$ cat src/rtl/insn_coverage_pkg.sv
// insn_coverage_pkg: shared types, decoder class-vector lengths and one-hot helper
//   state_e       collector FSM states
//   LEN_*         class-vector widths of the attached isa_coverage decoders
//   onehot0(vec)  true when vec has at most one bit set
package insn_coverage_pkg;

    typedef enum logic {RUN, CLEAR} state_e;

    localparam int LEN_RV32I  = 40;
    localparam int LEN_RV32IC = 66;
    localparam int LEN_RV64I  = 52;
    localparam int LEN_RV64IC = 82;

    // Widest class vector the helper accepts; callers zero-extend into it.
    localparam int ONEHOT_W = 128;

    // Clearing the lowest set bit leaves zero iff at most one bit was set,
    // equivalent to vec == (vec & -vec).
    function automatic logic onehot0(input logic [ONEHOT_W-1:0] vec);
        return (vec & (vec - 1'b1)) == '0;
    endfunction

endpackage

$ cat src/rtl/insn_coverage_sat_counter.sv
// insn_coverage_sat_counter: CNT_W counter that saturates at all-ones
//   clock, resetn  clock and asynchronous active-low reset
//   inc_i          increment (ignored once saturated)
//   clr_i          synchronous clear, wins over inc_i
//   cnt_o          current count
module insn_coverage_sat_counter #(
    parameter int CNT_W = 16
) (
    input  logic             clock,
    input  logic             resetn,
    input  logic             inc_i,
    input  logic             clr_i,
    output logic [CNT_W-1:0] cnt_o
);

    logic [CNT_W-1:0] cnt_q, cnt_d;

    always_comb begin
        cnt_d = clr_i ? '0 : (inc_i && cnt_q != '1) ? cnt_q + 1'b1 : cnt_q;
    end

    always_ff @(posedge clock or negedge resetn) begin
        if (!resetn) cnt_q <= '0;
        else         cnt_q <= cnt_d;
    end

    assign cnt_o = cnt_q;

endmodule

$ cat src/rtl/insn_coverage_collector.sv
// insn_coverage_collector: accumulates ISA class coverage from a decoder one-hot vector
//   clock, resetn          clock and asynchronous active-low reset
//   in_valid/in_ready      class vector beat handshake, in_class one-hot or zero
//   clear_req/clear_busy   start / progress of the counter clear sweep
//   rd_req/rd_ready/rd_idx counter readout request, index N_CLASSES = unknown counter
//   rd_valid/rd_data       readout result, one cycle after acceptance
//   hit_map/all_covered    classes seen so far, and all of them seen
//   onehot_err             sticky flag for multi-hot beats
//   total_cnt              accepted beats, wrapping
module insn_coverage_collector
    import insn_coverage_pkg::*;
#(
    parameter int N_CLASSES = 40,
    parameter int CNT_W     = 16,
    parameter int IDX_W     = $clog2(N_CLASSES + 1)
) (
    input  logic                 clock,
    input  logic                 resetn,
    input  logic                 in_valid,
    output logic                 in_ready,
    input  logic [N_CLASSES-1:0] in_class,
    input  logic                 clear_req,
    output logic                 clear_busy,
    input  logic                 rd_req,
    output logic                 rd_ready,
    input  logic [IDX_W-1:0]     rd_idx,
    output logic                 rd_valid,
    output logic [CNT_W-1:0]     rd_data,
    output logic [N_CLASSES-1:0] hit_map,
    output logic                 all_covered,
    output logic                 onehot_err,
    output logic [31:0]          total_cnt
);

    localparam logic [IDX_W-1:0] LAST_IDX = IDX_W'(N_CLASSES);

    state_e               state_q, state_d;
    logic [IDX_W-1:0]     sweep_q, sweep_d;
    logic [N_CLASSES-1:0] hit_q, hit_d;
    logic [31:0]          total_q, total_d;
    logic                 err_q, err_d;
    logic                 rd_valid_q, rd_valid_d;
    logic [CNT_W-1:0]     rd_data_q, rd_data_d;

    logic                 run, clr_first, beat, cls_zero, cls_one, rd_acc;
    logic [CNT_W-1:0]     rd_sel;
    logic [N_CLASSES:0]   inc, clr;
    logic [CNT_W-1:0]     cnt [N_CLASSES+1];

    always_comb begin
        run       = state_q == RUN;
        clr_first = !run && sweep_q == '0;
        beat      = in_valid && run;
        cls_zero  = in_class == '0;
        cls_one   = !cls_zero && onehot0(ONEHOT_W'(in_class));
        rd_acc    = rd_req && run;
        // Index N_CLASSES is the unknown counter; multi-hot beats touch no counter.
        inc       = {beat && cls_zero, (beat && cls_one) ? in_class : '0};
        rd_sel    = '0;
        for (int k = 0; k <= N_CLASSES; k++)
            if (rd_idx == IDX_W'(k)) rd_sel = cnt[k];
        state_d    = run ? (clear_req ? CLEAR : RUN) : (sweep_q == LAST_IDX ? RUN : CLEAR);
        sweep_d    = (run || sweep_q == LAST_IDX) ? '0 : sweep_q + 1'b1;
        hit_d      = clr_first ? '0 : hit_q | ((beat && cls_one) ? in_class : '0);
        total_d    = clr_first ? '0 : total_q + 32'(beat);
        err_d      = clr_first ? 1'b0 : err_q | (beat && !cls_zero && !cls_one);
        rd_valid_d = rd_acc;
        rd_data_d  = rd_acc ? rd_sel : rd_data_q;
    end

    always_ff @(posedge clock or negedge resetn) begin
        if (!resetn) begin
            state_q    <= RUN;
            sweep_q    <= '0;
            hit_q      <= '0;
            total_q    <= '0;
            err_q      <= 1'b0;
            rd_valid_q <= 1'b0;
            rd_data_q  <= '0;
        end else begin
            state_q    <= state_d;
            sweep_q    <= sweep_d;
            hit_q      <= hit_d;
            total_q    <= total_d;
            err_q      <= err_d;
            rd_valid_q <= rd_valid_d;
            rd_data_q  <= rd_data_d;
        end
    end

    // One counter zeroed per CLEAR cycle, selected by the sweep index.
    for (genvar g = 0; g <= N_CLASSES; g++) begin : g_cnt
        assign clr[g] = !run && sweep_q == IDX_W'(g);
        insn_coverage_sat_counter #(.CNT_W(CNT_W)) u_cnt (
            .clock  (clock),
            .resetn (resetn),
            .inc_i  (inc[g]),
            .clr_i  (clr[g]),
            .cnt_o  (cnt[g])
        );
    end

    assign in_ready    = run;
    assign rd_ready    = run;
    assign clear_busy  = !run;
    assign rd_valid    = rd_valid_q;
    assign rd_data     = rd_data_q;
    assign hit_map     = hit_q;
    assign all_covered = &hit_q;
    assign onehot_err  = err_q;
    assign total_cnt   = total_q;

endmodule

$ cat config.mk
export PLATFORM = asap7
export DESIGN_NAME = insn_coverage_collector
export DESIGN_NICKNAME = d
export VERILOG_FILES = /design/src/rtl/insn_coverage_pkg.sv /design/src/rtl/insn_coverage_sat_counter.sv /design/src/rtl/insn_coverage_collector.sv
export SDC_FILE = /design/constraint.sdc
export NUM_CORES = 2
export LEC_CHECK = 0
export ABC_CLOCK_PERIOD_IN_PS = 1630
export BUFFER_PORTS_ARGS = -buffer_cell BUFx2_ASAP7_75t_R
export CAP_MARGIN = 20
export CORE_AREA = 1 1 32.1 32.3
export CORNER = BC
export CTS_CLUSTER_SIZE = 16
export DETAILED_ROUTE_END_ITERATION = 16
export DIE_AREA = 0 0 33.1 33.3
export GPL_ROUTABILITY_DRIVEN = 1
export GPL_TIMING_DRIVEN = 0
export PLACE_DENSITY_LB_ADDON = 0.3
export SYNTH_ARGS = -nofsm -noshare
export SYNTH_HDL_FRONTEND = slang
export SYNTH_SLANG_ARGS = --single-unit
$ cat constraint.sdc
# times in ps, capacitances in fF
create_clock -name clock -period 1630 [get_ports clock]
set_input_delay 163 -clock clock [delete_from_list [all_inputs] [get_ports clock]]
set_output_delay 163 -clock clock [all_outputs]
set_load 1 [all_outputs]
Word-level counts from Yosys, hierarchy flattened
Cells that the tools add are included.

word-level totals
  register bits after elaboration = 753
  latch bits = 0
  bits in writable memories = 0
  bits in read-only memories = 0
  input bits = 51
  output and inout bits = 94
  logic and storage cells = 486
  memories = 0

operators by class
  $add $sub $neg = 44
  multiply operators = 0
  div/mod/pow operators = 0
  $lt $le $gt $ge = 0
  eq/ne operators = 121
  shift operators = 0
  multiplexer cells = 131
  bitwise logic cells = 4
  reductions and logical operators = 138

operators by type and width
  cell                                                                   number
  16-bit 2-to-1 mux                                                      123
  16-bit by 1-bit adder with 16-bit output, second input constant        41
  16-bit != test, second input constant                                  41
  6-bit by 5-bit equality test with 1-bit output, second input constant  32
  40-bit by 128-bit AND with 128-bit output                              1
  128-bit logical NOT                                                    1
  6-bit equality test, second input constant                             18
  6-bit by 4-bit equality test with 1-bit output, second input constant  16
  1-bit logical AND                                                      89
  2-bit nonzero test                                                     41
  40-bit 2-to-1 mux                                                      2
  6-bit by 3-bit equality test with 1-bit output, second input constant  8
  40-bit by 1-bit subtractor with 41-bit output, second input constant   1
  40-bit logical NOT                                                     1
  40-bit bitwise OR                                                      1
  40-bit AND reduction                                                   1
  32-bit by 1-bit adder with 32-bit output                               1
  32-bit 2-to-1 mux                                                      1
  6-bit by 2-bit equality test with 1-bit output, second input constant  4
  6-bit by 1-bit equality test with 1-bit output, second input constant  2
  6-bit logical NOT                                                      2
  6-bit by 1-bit adder with 6-bit output, second input constant          1
  6-bit 2-to-1 mux                                                       1
  1-bit 2-to-1 mux                                                       4
  4 further kinds                                                        5

Logic depth before layout (Yosys ltp)
  depth after elaboration = 42
  mapped depth = 19
  mapped depth without buffers = 16

Hierarchy
A second synthesis with hierarchy kept.

second synthesis, totals
  cell total of the unflattened synthesis = 5,216
  area total of the unflattened synthesis = 692.419 µm²

modules (own cells, without submodules)
  module                     times used  cells each  area each (µm²)  seq. area each (µm²)
  insn_coverage_sat_counter  41          93          12.860           6.065
  insn_coverage_collector    1           1,403       165.177          36.771

Worst setup path after synthesis
No wires, ideal clock.

  path kind = input to register
  start = in in_class[4]
  end = reg g_cnt[2].u_cnt.cnt_q[13]
  library setup time = 14.6 ps
  data arrival time = 647.5 ps
  required time = 1,615.4 ps
  slack = 967.9 ps
  cell stages on the path = 19
  path buffers = 3
  cell sequence = OR5x1 -> OR5x1 -> BUFx3 -> OR5x1 -> OR4x2 -> OR4x1 -> OR5x1 -> OA21x2 -> NAND2x2 -> AND3x1 -> BUFx6f -> AND3x2 -> NAND3x2 -> OR3x1 -> OR3x1 -> BUFx3 -> OR3x1 -> XOR2x2 -> AND2x2

between the ends
  longest elaborated chain between the ends = 8
  elaborated cells between the ends (all ways) = 10
  those cells by class = add/sub (1); mux (1); bitwise (1); reduce/logical (7)

ends and longest elaborated chain
  item                                           RTL line                         RTL
  start: declaration                             insn_coverage_collector.sv:21    input logic [N_CLASSES-1:0] in_class,
  40-bit by 1-bit subtractor with 41-bit output  insn_coverage_pkg.sv:20          return (vec & (vec - 1'b1)) == '0;
  40-bit by 128-bit AND with 128-bit output      insn_coverage_pkg.sv:20
  128-bit logical NOT                            insn_coverage_pkg.sv:20
  1-bit logical AND (*)                          insn_coverage_collector.sv:55    cls_one = !cls_zero && onehot0(ONEHOT_W'(in_class));
  1-bit logical AND (*)                          insn_coverage_collector.sv:58    inc = {beat && cls_zero, (beat && cls_one) ? in_class : '0};
  40-bit 2-to-1 mux (*)                          insn_coverage_collector.sv:58
  1-bit logical AND (*)                          insn_coverage_sat_counter.sv:19  cnt_d = clr_i ? '0 : (inc_i && cnt_q != '1) ? cnt_q + 1'b1 : cnt_q;
  2-bit nonzero test (no source line) (*)        --
  end signal: assignment                         insn_coverage_sat_counter.sv:24  else cnt_q <= cnt_d;
  end: declaration                               insn_coverage_sat_counter.sv:16  logic [CNT_W-1:0] cnt_q, cnt_d;

Every way passes the cells marked *; elsewhere a longest branch is shown, timed or not.
A chain may end at the register's enable or synchronous reset.

Worst setup path after layout
  start = in in_class[3]
  end = reg g_cnt[14].u_cnt.cnt_q[14]

between the ends
  longest elaborated chain between the ends = 8
  elaborated cells between the ends (all ways) = 10
  those cells by class = add/sub (1); mux (1); bitwise (1); reduce/logical (7)

ends and longest elaborated chain
  item                                           RTL line
  40-bit by 1-bit subtractor with 41-bit output  insn_coverage_pkg.sv:20
  40-bit by 128-bit AND with 128-bit output      insn_coverage_pkg.sv:20
  128-bit logical NOT                            insn_coverage_pkg.sv:20
  1-bit logical AND (*)                          insn_coverage_collector.sv:55
  1-bit logical AND (*)                          insn_coverage_collector.sv:58
  40-bit 2-to-1 mux (*)                          insn_coverage_collector.sv:58
  1-bit logical AND (*)                          insn_coverage_sat_counter.sv:19
  2-bit nonzero test (no source line) (*)        --
  end signal: assignment                         insn_coverage_sat_counter.sv:24
  end: declaration                               insn_coverage_sat_counter.sv:16

Marks and branches as above.

==> flow_metrics.tcl <==
set metrics [dict create \
    ys.flop_type "DFFASRHQNx1" \
    path_cells "BUFx2, OR5x1, OR5x1, BUFx3, OR5x1, OR4x2, OR4x1, OR5x1, OA21x2, AOI21x1, NAND2x2, OR4x1, OR3x1, OR3x1, OR3x1, OR3x1, NAND2x1, OA211x2" \
    ff2ff_path_depth 17 \
    yosysUniqueCellTypes 43 \
    grt_max_degree 123 \
    grt_pass1_wl_um 23600 \
    clock_power_share 0.452 \
    core.rowCount 115 \
    relSlewSlack -0.0685 \
    fillCellCount 4892 \
    n_antenna_cell 0 \
    drc_errors 0 \
    worstSetupEndpoint "g_cnt[14].u_cnt.cnt_o[14]" \
    syn_area_sq_um 622 \
    routedWlPerCell_um 2.94 \
    slowest_stage "OR5x1" \
    crit_type "primary input to flop" \
    clock_latency_ps 85 \
    start_util 0.645 \
    p_per_area_nw_per_um2 1750 \
    fin_util 0.719 \
    arrival_ps 742 \
    syn_avg_cell_area_sq_um 0.148 \
    numCtsBuffers 53 \
    worst_pin_slew_ps 342 \
    reg2reg_from "state_q" \
    ir_drop_mv 1.18 \
    min_path_type "flop to flop" \
    yosysWarnings 1 \
    cts.sinks 753 \
    p_total_uw 1220 \
    final.period_utilization 0.417 \
    crit_fanout 9 \
    port_buffers 142 \
    seq_power_share 0.372 \
    synth-seq-cells 753 \
    post_cts_resized 0 \
    status "finished with violations" \
    skew_ps 10.6 \
    drive_gt1_frac 0.271 \
    yosysTopAreaCell "DFFASRHQNx1" \
    crit_buf_inv 2 \
    gp_congestion 0.683 \
    clk_path_buf_depth 3 \
    startpoint_type "primary input" \
    hold_viol_final 0 \
    path_clk_slew_ps 12 \
    yosysSeqAreaShare 0.459 \
    power.leakage_uw 0.353 \
    wl_um 16100 \
    violations "slew limit" \
    min_period_ps 679 \
    cap_violations 0 \
    dpl.hpwl_um 12400 \
    rsz0062_at_grt "false" \
    grt_pass1_vias 41303 \
    p_int_uw 800 \
    yosysTopAreaCellShare 0.459 \
    setup_viol_count_final 0 \
    finalSetupTns_ps 0 \
    fin_nets 5224 \
    ff2ff_setup_slack_ps 1034 \
    dr.pass1.iters 7 \
    drv_slew 33 \
    synth_area_leaders "DFFASRHQNx1 (46%), AND3x1 (7.3%), NAND2x1 (5.9%)" \
    worstSetupPathDepth 18 \
    cts_tree "built" \
    cp_top_family "simple AND/OR/NAND/NOR gates" \
    grt_util_all_layers 0.170 \
    p_sw_uw 416 \
    final_antenna_net_count 0 \
    postCtsHoldBufs 0 \
    core_area_sq_um 964 \
    power_frac_comb 0.176 \
    num_vias 47947 \
    die-area_sq_um 1100 \
    synthArstFlopShare 1.00 \
    areaGrowthSynthToFinish_pct 11.5 \
    max_freq_mhz 1470 \
    die_width_um 33.1 \
    startpoint "in_class[3]" \
    endpoint_kind "flop" \
    cts_root_buf "BUFx8" \
    postCtsSetupBuffers 0 \
    pin_count 145 \
    required_ps 1693 \
    fp.dieH_um 33.3 \
    synthCells 4217 \
    gr-total-overflow 0 \
    timing.rr.end "total_cnt[28]" \
    slowest_delay_ps 47 \
    drt-initial-drc-count 1774 \
    h-tree-depth 2 \
    swShare 0.342 \
    vias_per_cell 8.78 \
]
-- kinds of logic (layout without fill, tap and decap cells) --
group	Yosys count	count (layout)	share of synthesized area
xor+xnor	160	160	0.0413
buf+inv	356	563	0.0332
flops	753	753	0.459
compound gates	794	794	0.152
other cells	1	753	0.0000703
fa+ha+maj	7	7	0.00148
simple gates	2146	2146	0.313
-- power by group through the flow --
stage / logic, uW / clock network, uW / registers, uW
detailed placement: 210 / 0 / 461
CTS: 210 / 549 / 453
floorplan: 147 / 0 / 455
global placement: 205 / 0 / 464
finish: 214 / 550 / 453
global route: 222 / 569 / 453
-- area by class of cell --
type	count	area [sq um]	share of cell area
Inverter	190	8.31	0.0120
Sequential cell	753	285	0.412
Tie cell	753	32.9	0.0475
Buffer	166	12.3	0.0178
Tap cell	288	8.40	0.0121
Clock buffer	56	17.0	0.0245
Multi-Input combinational cell	3107	316	0.455
Timing Repair Buffer	149	12.9	0.0186
Clock inverter	2	0.335	0.000483
-- layer usage --
layer	part of all wire	routed length, um	global-route usage	up-vias
M6	0.0026	42	0.00155	0
M2	0.28	4570	0.391	26342
M3	0.50	8040	0.349	4796
M4	0.17	2780	0.0525	467
M7	0	0	0	-
M1	-	-	-	16317
M5	0.039	621	0.0436	25
-- cell usage in the layout, fill, tap and decap left out, types with 68 or more instances in the layout --
cell           n
INVx1        190
OR5x1         78
XOR2x2       142
BUFx2        301
AND3x1       522
OA211x2       87
OR4x1        188
OR3x1        374
TIEHIx1      753
DFFASRHQNx1  753
OR2x2        240
OA22x2        68
OA21x2       162
AO21x1       106
OAI21x1      180
AND2x2       240
NAND2x1      417
-- cells in the mapped netlist, types with 2 or more instances --
| master | count |
|---|---|
| AND2x2 | 240 |
| AND3x1 | 522 |
| AND3x2 | 2 |
| AND4x1 | 18 |
| AND5x1 | 10 |
| AO21x1 | 106 |
| AO221x1 | 30 |
| AO222x2 | 13 |
| AO22x1 | 17 |
| AO32x1 | 34 |
| AOI21x1 | 42 |
| AOI221x1 | 3 |
| AOI22x1 | 3 |
| BUFx2 | 159 |
| BUFx3 | 5 |
| BUFx6f | 2 |
| DFFASRHQNx1 | 753 |
| INVx1 | 190 |
| MAJx2 | 7 |
| NAND2x1 | 417 |
| NAND2x2 | 2 |
| NAND3x1 | 9 |
| NAND3x2 | 3 |
| NOR2x1 | 40 |
| NOR3x1 | 2 |
| OA211x2 | 87 |
| OA21x2 | 162 |
| OA221x2 | 6 |
| OA222x2 | 34 |
| OA22x2 | 68 |
| OA33x2 | 2 |
| OAI21x1 | 180 |
| OAI22x1 | 5 |
| OR2x2 | 240 |
| OR3x1 | 374 |
| OR4x1 | 188 |
| OR5x1 | 78 |
| XNOR2x2 | 18 |
| XOR2x2 | 142 |
-- worst reg2reg max path, stage delays in order (launching register included) --
cell	delay, ps
DFFASRHQNx1	51
BUFx2	34
NAND2x1	30
OR5x1	51
OR3x1	33
OR2x2	23
OR3x1	27
OR2x2	22
OR5x1	44
OR3x1	33
OR3x1	32
OR3x1	33
OR3x1	32
OR3x1	31
OR3x1	35
OR3x1	31
XNOR2x2	24
AND2x2	14
-- state kept, by name, indices dropped and copies added, names as in the netlist --
| signal | cells |
|---|---|
| rd_data | 16 |
| rd_valid | 1 |
| state_q | 1 |
| hit_map | 40 |
| g_cnt.u_cnt.cnt_o | 656 |
| onehot_err | 1 |
| total_cnt | 32 |
| sweep_q | 6 |
-- stage by stage --
stage	instance area, sq um	hold WS [ps]	std cells	setup slack, ps
2_1_floorplan	655	37.2	4969	968
3_3_place_gp	674	38.8	5399	429
3_5_place_dp	676	38.8	5406	883
4_1_cts	694	39.1	5464	966
5_1_grt	694	40.3	5464	950
6_report	694	39.5	5464	951
-- worst min-delay path by stage --
stage / to / cells after the start / start / slack (ps)
final: rd_data[13] / 1 / rd_data[13] / 40
after detailed placement: rd_data[13] / 1 / rd_data[13] / 39
after CTS: rd_data[13] / 1 / rd_data[13] / 39
after floorplan: rd_data[13] / 1 / rd_data[13] / 37
after global routing: rd_data[13] / 1 / rd_data[13] / 40
after global placement: rd_data[13] / 1 / rd_data[13] / 39
Note: power is estimated with default switching activity, not from simulation.
